File: config.mk
export PLATFORM = asap7
export DESIGN_NAME = rr_arbiter4_ctl_flat
export DESIGN_NICKNAME = d
export VERILOG_FILES = /design/src/rtl/rr_arbiter4_ctl_if.sv /design/src/rtl/rr_arbiter4_ctl.sv /design/src/flat_wrapper.sv
export SDC_FILE = /design/constraint.sdc
export NUM_CORES = 1
export LEC_CHECK = 0
export BUFFER_PORTS_ARGS = -buffer_cell BUFx2_ASAP7_75t_R
export CAP_MARGIN = 20
export CORE_ASPECT_RATIO = 1.1
export CORE_UTILIZATION = 50
export CORNER = TC
export CTS_CLUSTER_DIAMETER = 40
export DETAILED_ROUTE_END_ITERATION = 12
export HOLD_SLACK_MARGIN = 5.0
export PLACE_DENSITY = 0.72
export REMOVE_ABC_BUFFERS = 1
export SYNTH_ARGS = -nofsm -noshare
export SYNTH_HDL_FRONTEND = slang
export SYNTH_SLANG_ARGS = --single-unit
File: constraint.sdc
# times in ps, capacitances in fF
create_clock -name CLK -period 570 [get_ports CLK]
set_input_delay 57 -clock CLK [delete_from_list [all_inputs] [get_ports CLK]]
set_output_delay 57 -clock CLK [all_outputs]
set_load 1 [all_outputs]
File: src/rtl/rr_arbiter4_ctl_if.sv
// Request/grant bundle between the requesters and the round-robin arbiter.
interface rr_arbiter4_ctl_if;
    logic       EN;
    logic [3:0] REQ;
    logic [3:0] GNT;
    logic [1:0] GNT_IDX;
    logic       GNT_VALID;

    modport master (output EN, REQ, input GNT, GNT_IDX, GNT_VALID);
    modport slave  (input EN, REQ, output GNT, GNT_IDX, GNT_VALID);
endinterface

File: src/rtl/rr_arbiter4_ctl.sv
// Four-way round-robin arbiter with grant hold, hold-time limit and optional
// idle gap between grants; GNT/GNT_IDX/GNT_VALID all come straight from flops.
module rr_arbiter4_ctl #(
    parameter int unsigned MAX_HOLD = 8,
    parameter bit          GAP_EN   = 1'b0
) (
    input logic              CLK,
    input logic              RESETN,
    rr_arbiter4_ctl_if.slave bus
);
    localparam int unsigned   HW       = (MAX_HOLD == 0) ? 1 : $clog2(MAX_HOLD + 1);
    localparam logic [HW-1:0] HOLD_MAX = HW'(MAX_HOLD);

    typedef enum logic [1:0] {
        IDLE = 2'd0,
        BUSY = 2'd1,
        GAP  = 2'd2
    } state_t;

    state_t        state_q, state_d;
    logic [1:0]    ptr_q, ptr_d;
    logic [1:0]    idx_q, idx_d;
    logic [3:0]    gnt_q, gnt_d;
    logic          valid_q, valid_d;
    logic [HW-1:0] hold_q, hold_d;

    logic [3:0]    others;
    logic          timeout;
    logic          rel;
    logic [1:0]    ptr_nx;

    function automatic logic [3:0] onehot(input logic [1:0] idx);
        onehot = 4'b0001 << idx;
    endfunction

    // Scan from ptr+3 down to ptr so the last hit is the highest-priority one.
    function automatic logic [1:0] pick(input logic [3:0] req, input logic [1:0] ptr);
        logic [1:0] cand;
        pick = '0;
        for (int unsigned k = 4; k > 0; k--) begin
            cand = ptr + 2'(k - 1);
            if (req[cand]) pick = cand;
        end
    endfunction

    always_comb begin
        state_d = state_q;
        ptr_d   = ptr_q;
        idx_d   = idx_q;
        gnt_d   = gnt_q;
        valid_d = valid_q;
        hold_d  = hold_q;

        others  = bus.REQ & ~onehot(idx_q);
        timeout = (MAX_HOLD != 0) && (hold_q == HOLD_MAX) && (|others);
        rel     = !bus.REQ[idx_q] || timeout;
        ptr_nx  = idx_q + 2'd1;

        case (state_q)
            BUSY: begin
                if (!rel) begin
                    if ((MAX_HOLD != 0) && (hold_q != HOLD_MAX)) hold_d = hold_q + 1'b1;
                end else begin
                    ptr_d = ptr_nx;
                    if (!GAP_EN && bus.EN && (|bus.REQ)) begin
                        idx_d   = pick(bus.REQ, ptr_nx);
                        gnt_d   = onehot(idx_d);
                        valid_d = 1'b1;
                        hold_d  = HW'(1);
                    end else begin
                        idx_d   = '0;
                        gnt_d   = '0;
                        valid_d = 1'b0;
                        hold_d  = '0;
                        state_d = GAP_EN ? GAP : IDLE;
                    end
                end
            end
            default: begin
                // GAP has already spent its one idle cycle, so it arbitrates like IDLE.
                if (bus.EN && (|bus.REQ)) begin
                    idx_d   = pick(bus.REQ, ptr_q);
                    gnt_d   = onehot(idx_d);
                    valid_d = 1'b1;
                    hold_d  = HW'(1);
                    state_d = BUSY;
                end else begin
                    idx_d   = '0;
                    gnt_d   = '0;
                    valid_d = 1'b0;
                    hold_d  = '0;
                    state_d = IDLE;
                end
            end
        endcase
    end

    always_ff @(posedge CLK or negedge RESETN) begin
        if (!RESETN) begin
            state_q <= IDLE;
            ptr_q   <= '0;
            idx_q   <= '0;
            gnt_q   <= '0;
            valid_q <= 1'b0;
            hold_q  <= '0;
        end else begin
            state_q <= state_d;
            ptr_q   <= ptr_d;
            idx_q   <= idx_d;
            gnt_q   <= gnt_d;
            valid_q <= valid_d;
            hold_q  <= hold_d;
        end
    end

    assign bus.GNT       = gnt_q;
    assign bus.GNT_IDX   = idx_q;
    assign bus.GNT_VALID = valid_q;
endmodule
File: src/flat_wrapper.sv
// flat-port wrapper written by rule: the top's interface ports become plain ports
module rr_arbiter4_ctl_flat 
#(
    parameter int unsigned MAX_HOLD = 8,
    parameter bit          GAP_EN   = 1'b0
)
  (CLK, RESETN, bus_EN, bus_REQ, bus_GNT, bus_GNT_IDX, bus_GNT_VALID);
  rr_arbiter4_ctl_if bus_i ();
  input logic CLK;
  input logic RESETN;
  input wire logic [$bits(bus_i.EN)-1:0] bus_EN;
  input wire logic [$bits(bus_i.REQ)-1:0] bus_REQ;
  output wire logic [$bits(bus_i.GNT)-1:0] bus_GNT;
  output wire logic [$bits(bus_i.GNT_IDX)-1:0] bus_GNT_IDX;
  output wire logic [$bits(bus_i.GNT_VALID)-1:0] bus_GNT_VALID;
  assign bus_i.EN = bus_EN;
  assign bus_i.REQ = bus_REQ;
  assign bus_GNT = bus_i.GNT;
  assign bus_GNT_IDX = bus_i.GNT_IDX;
  assign bus_GNT_VALID = bus_i.GNT_VALID;
  rr_arbiter4_ctl #(.MAX_HOLD(MAX_HOLD), .GAP_EN(GAP_EN)) u_core (.CLK(CLK), .RESETN(RESETN), .bus(bus_i));
endmodule
==> results of run 1 <==
## worst reg2reg max path, stage delays in order, from the launching register on
cell         delay [ps]
DFFASRHQNx1          96
OR4x1                51
INVx1                12
AOI21x1               9
OA211x2              51
NOR2x1               53
AND3x1               39
## power groups by stage
stage	combinational (mW)	sequential, mW	clock [mW]
6_report	0.0922	0.0610	0.0206
5_1_grt	0.0966	0.0621	0.0217
4_1_cts	0.0925	0.0609	0.0207
3_5_place_dp	0.0925	0.0616	0
3_3_place_gp	0.0920	0.0616	0
2_1_floorplan	0.0768	0.0591	0
## how the worst max path moves through the flow
stage | startpoint | end | slack (ps) | cells past startpoint
after floorplan | u_core.bus.GNT_IDX[1]$_DFFE_PN0P_ | u_core.hold_q[2]$_DFFE_PN0P_ | 270 | 6
after global placement | u_core.bus.GNT_IDX[1]$_DFFE_PN0P_ | u_core.hold_q[2]$_DFFE_PN0P_ | 250 | 5
after detailed placement | u_core.bus.GNT_IDX[1]$_DFFE_PN0P_ | u_core.hold_q[2]$_DFFE_PN0P_ | 245 | 6
after CTS | u_core.bus.GNT_IDX[1]$_DFFE_PN0P_ | u_core.hold_q[2]$_DFFE_PN0P_ | 244 | 6
after global routing | u_core.bus.GNT_IDX[1]$_DFFE_PN0P_ | u_core.hold_q[2]$_DFFE_PN0P_ | 232 | 6
final | u_core.bus.GNT_IDX[1]$_DFFE_PN0P_ | u_core.hold_q[2]$_DFFE_PN0P_ | 242 | 6
## metrics by stage
step / cell area (sq um) / worst slack, ps
finish: 17.3 / 242
detailed placement: 16.9 / 245
floorplan: 14.8 / 270
global route: 17.3 / 232
global placement: 16.9 / 250
CTS: 17.3 / 244
## per-layer routing
layer / track usage / vias up / routed length [um]
M4: 0.0184 / 6 / 24
M1: - / 439 / -
M5: 0.0230 / 0 / 6
M6: 0 / 0 / 0
M2: 0.134 / 584 / 95
M3: 0.125 / 61 / 133
M7: 0 / - / 0
## cell type report
type	count	area [sq um]
multi-input combinational	77	8.09
inverter	18	0.802
fill	169	10.7
timing repair buffer	13	0.948
clock buffer	4	0.394
tie	14	0.612
sequential	14	5.31
tap	40	1.17
## logic make-up after synthesis
group	synth area share
compound gates	0.312
other cells	0.00292
buf+inv	0.103
xor+xnor	0.0321
simple gates	0.196
flops	0.354
## cells in the final DEF, fill, tap and decap left out, types with 2 or more instances in the layout
cell type / synthesis / final
INVx1: 17 / 17
AOI21x1: 4 / 4
NAND2x1: 7 / 7
DFFASRHQNx1: 14 / 14
OR3x1: 10 / 10
XNOR2x2: 2 / 2
OR2x2: 2 / 2
OA211x2: 9 / 9
AO21x1: 8 / 8
NOR2x1: 3 / 3
BUFx2: 1 / 16
AND2x2: 5 / 5
OAI21x1: 4 / 4
AND3x1: 4 / 4
TIEHIx1: 1 / 14
OA21x2: 7 / 7
OA33x2: 2 / 2
## state kept, by name (all words and copies together) (netlist names)
name,count
u_core.ptr_q,2
u_core.state_q,1
u_core.bus.GNT_IDX,2
u_core.hold_q,4
u_core.bus.GNT,4
u_core.bus.GNT_VALID,1
==> flow_summary_export.csv, run 1 <==
group,metric,value,unit
route,drc,0,
placement,place_congestion,0.493,
setup_path,endpoint_kind,"flip-flop",
cells_and_area,final_core_util,0.619,
cts,clk_latency,42,ps
placement,hpwl,211,um
grt,grt_pass1_vias,993,
route,drt-wirelength-per-cell,1.44,um
run_status,status,"finished, final reports clean",
power_and_ir_drop,power.total,0.174,mW
die,start_util,0.535,
yosys,yosysTopAreaCell,"DFFASRHQNx1",
setup_path,r2r_cells,6,
yosys,ys_seq_area_frac,0.354,
cts,cts_hold_buf,0,
route,first_pass_iters,4,
yosys,yosysMostFrequentCell,"INVx1",
grt,grt_start_max_net_pins,15,
setup_path,cp.required,595,ps
power_and_ir_drop,p_comb_frac,0.530,
yosys,syn_area,15.0,sq um
yosys,synthCells,116,
power_and_ir_drop,p_per_area,10000,nW/um^2
setup_path,path_max_fanout,12,
route,dr_total_vias,1090,
yosys,synthTopCellsByArea,"DFFASRHQNx1, OA211x2, OR3x1",
yosys,ys_warn_count,1,
cts,cts-root-buf,"BUFx2",
setup_path,critPathTopFamily,"simple AND/OR/NAND/NOR gates",
cts,h-tree-depth,1,
placement,io_buffers,13,
cts,numCtsBuffers,3,
setup_path,crit_chain,"OR4x1, INVx1, AOI21x1, OA211x2, NOR2x1, AND3x1",
yosys,syn-mean-instance-area,0.129,sq um
die,rows,20,
power_and_ir_drop,peakVddDrop,3.66,mV
sta,final.setup.tns,0,ps
setup_path,r2r_start,"u_core.bus.GNT_IDX[1]$_DFFE_PN0P_",
die,core,28.0,sq um
die,io_pins,14,
setup_path,r2r_end,"u_core.hold_q[2]$_DFFE_PN0P_",
setup_path,arrival,353,ps
route,drt_wl_total,260,um
setup_path,slowest_delay,96,ps
worst_hold_path,hold_class,"input port to async pin",
sta,finalSetupViolCount,0,
route,vias_per_cell,6.06,
yosys,netlist-cell-type-count,30,
cts,clk_pin_slew,26,ps
power_and_ir_drop,p_int,0.104,mW
cts,cts_resized,0,
sta,hold_violations,0,
setup_path,r2r_slack,242,ps
grt,grt_pass1_wl,441,um
cts,postCtsSetupBuffers,0,
cells_and_area,finalNonFillerCells,180,
setup_path,critical_path_class,"flip-flop to flip-flop",
route,ant_nets,0,
placement,place_inst,176,
yosys,ys_ff_latch,14,
power_and_ir_drop,swShare,0.404,
power_and_ir_drop,power.switching,0.0702,mW
cells_and_area,num_antenna_cells,0,
power_and_ir_drop,clkPwrFrac,0.119,
yosys,synth_top_area_frac,0.354,
cells_and_area,final_nets,148,
power_and_ir_drop,leakagePower,11.4,nW
cts,numClockSinks,14,
sta,timing.hold.ws,13.5,ps
die,dieHeight,7.74,um
sta,worst_slew_pin_slew,91.2,ps
setup_path,start_kind,"flip-flop",
cts,clk_path_buf_depth,2,
sta,drv_slew,0,
sta,fin_crit_sh,0.575,
yosys,synthFlopType,"DFFASRHQNx1",
setup_path,cp_slowest_cell,"DFFASRHQNx1",
die,fp.dieW,7.22,um
sta,relSlewSlack,0.715,
run,drv_cap,0,
route,drt_iter0_markers,53,
die,die_area,55.9,sq um
cells_and_area,syn2layout_area_growth,15.6,%
grt,grt-ovfl-total,0,
sta,clock.fmax,3050,MHz
sta,rsz0062_at_grt,"no",
power_and_ir_drop,pwr-share-seq,0.351,
sta,finClkSkew,3.08,ps
cells_and_area,layout-drive-gt1-share,0.350,
sta,period_needed,328,ps
yosys,netlist_top_cells_count,"INVx1, DFFASRHQNx1, OR3x1",
setup_path,critPathBufInv,1,
yosys,synth-async-reset-ratio,1.00,
grt,grt_util_all_layers,0.0615,
cts,cts_tree,"built",
Power figures use the tool's default switching activity.
==> run 2, diff against run 1 <==
==> constraint.sdc (replaced) <==
# times in ps, capacitances in fF
create_clock -name CLK -period 310 [get_ports CLK]
set_input_delay 31 -clock CLK [delete_from_list [all_inputs] [get_ports CLK]]
set_output_delay 31 -clock CLK [all_outputs]
set_load 1 [all_outputs]
==> flow_summary_export.csv, run 2 (synthesis gave the netlist of run 1 again) <==
group,metric,value,unit
die,core,28.0,sq um
power_and_ir_drop,peakVddDrop,7.25,mV
cells_and_area,final_nets,157,
setup_path,arrival,315,ps
setup_path,critical_path_class,"flip-flop to flip-flop",
placement,hpwl,209,um
grt,grt_start_max_net_pins,12,
route,drc,0,
power_and_ir_drop,swShare,0.406,
cells_and_area,n_fill_cell,172,
sta,relSlewSlack,0.722,
power_and_ir_drop,clkPwrFrac,0.081,
cts,clk_latency,42,ps
cts,h-tree-depth,1,
setup_path,start_kind,"flip-flop",
die,start_util,0.535,
run_status,status,"finished, final reports clean",
die,fp.dieW,7.22,um
setup_path,endpoint_kind,"flip-flop",
cells_and_area,final_common_cell,"BUFx2",
sta,hold_violations,0,
cts,cts_resized,0,
placement,place_congestion,0.492,
setup_path,path_max_fanout,11,
cells_and_area,stdcell_area,18.0,sq um
setup_path,crit_chain,"BUFx6f, OR4x1, INVx1, AOI21x1, OA211x2, NOR2x1, AND3x1",
cts,clk_pin_slew,26,ps
placement,placed_cell_area,17.3,sq um
route,first_pass_iters,2,
worst_hold_path,hold_class,"input port to async pin",
die,dieHeight,7.74,um
sta,finClkSkew,3.14,ps
sta,finalSetupViolCount,0,
setup_path,critPathTopFamily,"simple AND/OR/NAND/NOR gates",
route,drt_iter0_markers,64,
route,ant_nets,0,
cells_and_area,num_antenna_cells,0,
route,vias_per_cell,6.18,
cells_and_area,finalNonFillerCells,188,
power_and_ir_drop,leakagePower,12.5,nW
sta,setup_ws,20.7,ps
setup_path,cp.required,336,ps
placement,io_buffers,13,
sta,clock.fmax,3460,MHz
sta,drv_slew,0,
sta,worst_slew_pin_slew,88.9,ps
sta,final.setup.tns,0,ps
power_and_ir_drop,p_per_area,18400,nW/um^2
cells_and_area,syn2layout_area_growth,20.1,%
sta,period_needed,289,ps
route,dr_total_vias,1162,
sta,fin_crit_sh,0.933,
placement,place_inst,180,
route,drt-wirelength-per-cell,1.51,um
power_and_ir_drop,p_comb_frac,0.609,
grt,grt_pass1_vias,1031,
die,io_pins,14,
route,m2Wirelength,114,um
cts,cts-root-buf,"BUFx2",
setup_path,critPathBufInv,2,
cts,numClockSinks,14,
route,m3WireLength,143,um
grt,grt-ovfl-total,0,
cts,clk_path_buf_depth,2,
setup_path,cp_slowest_cell,"DFFASRHQNx1",
cts,cts_tree,"built",
power_and_ir_drop,p_int,0.196,mW
route,drt_wl_total,284,um
power_and_ir_drop,power.switching,0.134,mW
cts,numCtsBuffers,3,
cells_and_area,layout-drive-gt1-share,0.385,
grt,grt_util_all_layers,0.0660,
route,dr_wl_m4,18,um
die,die_area,55.9,sq um
placement,dp_slack,9.00,ps
setup_path,slowest_delay,66,ps
power_and_ir_drop,power.total,0.330,mW
die,rows,20,
run,drv_cap,0,
cells_and_area,final_cell_mix,"BUFx2, INVx1, DFFASRHQNx1, TIEHIx1, OR3x1",
grt,grt_pass1_wl,468,um
power_and_ir_drop,pwr-share-seq,0.310,
sta,rsz0062_at_grt,"no",
==> run 2: cell types whose count changed in the layout (fill, tap and decap cells not counted) <==
cell / change
BUFx3: +4
BUFx6f: +2
BUFx8: -1
BUFx2: +3
==> run 2: area by class of cell <==
class / count / area [sq um] / share of cell area
multi-input cells: 77 / 8.09 / 0.449
clock buffers: 3 / 0.219 / 0.0121
tie cells: 14 / 0.612 / 0.0340
well taps: 40 / 1.17 / 0.0648
inverters: 18 / 0.802 / 0.0445
repair buffers: 22 / 1.81 / 0.100
flip-flops and latches: 14 / 5.31 / 0.295
==> run 2: timing repair <==
item	in CTS	in global routing
hold buffers	3	0
setup buffers	0	2
endpoints found under the setup margin	0	2
hold endpoints to repair	14	0
==> run 2: power by group through the flow <==
stage | clock network, mW | registers (mW) | logic (mW)
after floorplan | 0 | 0.109 | 0.141
after global placement | 0 | 0.112 | 0.180
after detailed placement | 0 | 0.113 | 0.181
after CTS | 0.0269 | 0.111 | 0.183
after global routing | 0.0291 | 0.104 | 0.211
final | 0.0268 | 0.103 | 0.201
==> run 2: worst min-delay path, stage by stage <==
cell and delay [ps]:
BUFx2 13, BUFx2 16, BUFx2 28
==> run 2: layer usage <==
layer,GRT usage,share of wire,up-vias
M7,0,0,-
M1,-,-,456
M6,0,0,0
M5,0.0300,0.028,0
M4,0.0130,0.063,6
M3,0.129,0.50,45
M2,0.151,0.40,655
==> run 2: path summary, 6_finish.rpt <==
path	from	slack (ps)	endpoint	depth (start not counted)
max in group asynchronous	RESETN	243	u_core.bus.GNT_IDX[0]$_DFFE_PN0P_	4
min reg2reg	u_core.bus.GNT[0]$_DFFE_PN0P_	57	u_core.bus.GNT[0]$_DFFE_PN0P_	1
max	u_core.bus.GNT_IDX[1]$_DFFE_PN0P_	21	u_core.hold_q[2]$_DFFE_PN0P_	7
min in group CLK	bus_EN	35	u_core.state_q[0]$_DFFE_PN0P_	3
min	RESETN	13	u_core.bus.GNT[0]$_DFFE_PN0P_	3
max reg2reg	u_core.bus.GNT_IDX[1]$_DFFE_PN0P_	21	u_core.hold_q[2]$_DFFE_PN0P_	7
==> run 2: through the flow <==
stage | hold slack [ps] | util
6_report | 13.3 | 0.643
5_1_grt | 13.4 | 0.643
4_1_cts | 13.1 | 0.633
3_5_place_dp | 39.7 | 0.617
3_3_place_gp | 39.2 | 0.617
2_1_floorplan | 9.84 | -
==> run 3, diff against run 2 <==
--- a/config.mk
+++ b/config.mk
@@ -8,6 +8,7 @@
 export BUFFER_PORTS_ARGS = -buffer_cell BUFx2_ASAP7_75t_R
 export CAP_MARGIN = 20
 export CORE_ASPECT_RATIO = 1.1
+export CORE_MARGIN = 2.5
 export CORE_UTILIZATION = 50
 export CORNER = TC
 export CTS_CLUSTER_DIAMETER = 40
==> flow_summary_export.csv, run 3 (synthesis gave the netlist of run 1 again) <==
group,metric,value,unit
placement,hpwl,251,um
setup_path,start_kind,"flip-flop",
route,vias_per_cell,6.16,
setup_path,endpoint_kind,"flip-flop",
grt,grt_pass1_vias,1104,
sta,clock.fmax,3410,MHz
route,dr_wl_m4,36,um
route,ant_nets,0,
sta,drv_slew,0,
die,core,27.7,sq um
die,io_pins,14,
grt,grt_util_all_layers,0.0357,
sta,relSlewSlack,0.739,
setup_path,cp_slowest_cell,"DFFASRHQNx1",
worst_hold_path,hold_class,"input port to async pin",
cts,clk_pin_slew,27,ps
grt,grt_start_max_net_pins,14,
die,start_util,0.541,
route,dr_total_vias,1170,
setup_path,path_max_fanout,11,
sta,hold_violations,0,
route,drt_iter0_markers,41,
sta,final.setup.tns,0,ps
power_and_ir_drop,leakagePower,12.6,nW
power_and_ir_drop,peakVddDrop,9.13,mV
sta,worst_slew_pin_slew,83.4,ps
grt,grt_pass1_wl,508,um
die,die_area,110,sq um
cts,clk_latency,42,ps
setup_path,r2r_start,"u_core.bus.GNT_IDX[1]$_DFFE_PN0P_",
power_and_ir_drop,power.total,0.340,mW
die,dieHeight,10.7,um
cells_and_area,layout-drive-gt1-share,0.393,
cells_and_area,final_common_cell,"BUFx2",
placement,place_congestion,0.489,
sta,finalSetupViolCount,0,
grt,grt-ovfl-total,0,
route,m2Wirelength,116,um
cts,numClockSinks,14,
cts,numCtsBuffers,3,
setup_path,crit_start,"u_core.bus.GNT_IDX[1]$_DFFE_PN0P_",
die,rows,20,
route,m3WireLength,152,um
setup_path,critical_path_class,"flip-flop to flip-flop",
setup_path,slowest_delay,62,ps
cells_and_area,n_fill_cell,160,
cts,h-tree-depth,1,
sta,rsz0062_at_grt,"no",
cts,clk_path_buf_depth,2,
setup_path,crit_chain,"BUFx6f, NAND2x1, OA211x2, AO21x1, OR2x2, NOR2x1, OA21x2",
route,drt-wirelength-per-cell,1.64,um
run,drv_cap,0,
run_status,status,"finished, final reports clean",
cells_and_area,final_nets,158,
setup_path,arrival,318,ps
die,fp.dieW,10.2,um
cells_and_area,final_cell_mix,"BUFx2, INVx1, DFFASRHQNx1, TIEHIx1, OR3x1",
power_and_ir_drop,p_per_area,18700,nW/um^2
route,top_layer_used,"M5",
sta,period_needed,293,ps
setup_path,cp.required,336,ps
cts,cts_tree,"built",
route,drc,0,
setup_path,critPathBufInv,1,
sta,finClkSkew,3.55,ps
route,first_pass_iters,2,
placement,io_buffers,13,
cells_and_area,syn2layout_area_growth,21.4,%
cells_and_area,num_antenna_cells,0,
route,drt_wl_total,312,um
cts,cts-root-buf,"BUFx2",
setup_path,critPathTopFamily,"compound AO/OA/AOI/OAI gates",
sta,fin_crit_sh,0.945,
==> run 3: path summary, 6_finish.rpt <==
path,endpoint,slack [ps],cells past startpoint
max in group asynchronous,u_core.ptr_q[1]$_DFFE_PN0P_,237,5
worst min-delay path,u_core.bus.GNT[3]$_DFFE_PN0P_,20,4
worst max-delay path,u_core.bus.GNT[2]$_DFFE_PN0P_,17,7
worst max register to register,u_core.bus.GNT[2]$_DFFE_PN0P_,17,7
min in group CLK,u_core.state_q[0]$_DFFE_PN0P_,33,3
worst min register to register,u_core.bus.GNT[0]$_DFFE_PN0P_,58,1
==> run 3: worst min-delay path, stage by stage <==
cell   delay (ps)
BUFx2          13
BUFx2          16
BUFx2          16
BUFx2          17
==> run 3: stage by stage <==
step	hold slack, ps	cells	setup WS, ps	util	cell area [sq um]
after detailed placement	39.2	179	4.74	0.621	17.2
final	20.4	190	17.1	0.657	18.2
after global placement	39.2	179	8.80	0.621	17.2
after floorplan	9.84	123	9.71	-	14.8
after CTS	20.2	187	2.11	0.645	17.9
after global routing	21.6	190	9.46	0.657	18.2
==> run 3: power breakdown <==
part / switching [mW] / leakage (nW) / internal, mW / total (mW)
clock network: 0.0176 / 0.443 / 0.0207 / 0.0383
logic: 0.0939 / 9.91 / 0.103 / 0.197
registers: 0.0237 / 2.29 / 0.0806 / 0.104
==> run 3: layer usage <==
layer / track usage / vias to the layer above
M7: 0 / -
M6: 0 / 0
M5: 0.0121 / 0
M4: 0.0143 / 2
M3: 0.0721 / 63
M2: 0.0746 / 646
M1: - / 459
==> run 3: area by class of cell <==
cell class / count / area (sq um) / area share
clock buffers: 4 / 0.394 / 0.0216
inverters: 18 / 0.802 / 0.0441
multi-input cells: 77 / 8.09 / 0.445
flip-flops and latches: 14 / 5.31 / 0.292
well taps: 40 / 1.17 / 0.0641
tie cells: 14 / 0.612 / 0.0337
repair buffers: 23 / 1.82 / 0.100
==> run 3: repair_timing <==
action,4_1_cts,5_1_grt
setup buffers,0,3
endpoints found under the hold margin,14,0
resized for setup,0,0
endpoints found under the setup margin,0,14
hold buffers,4,0
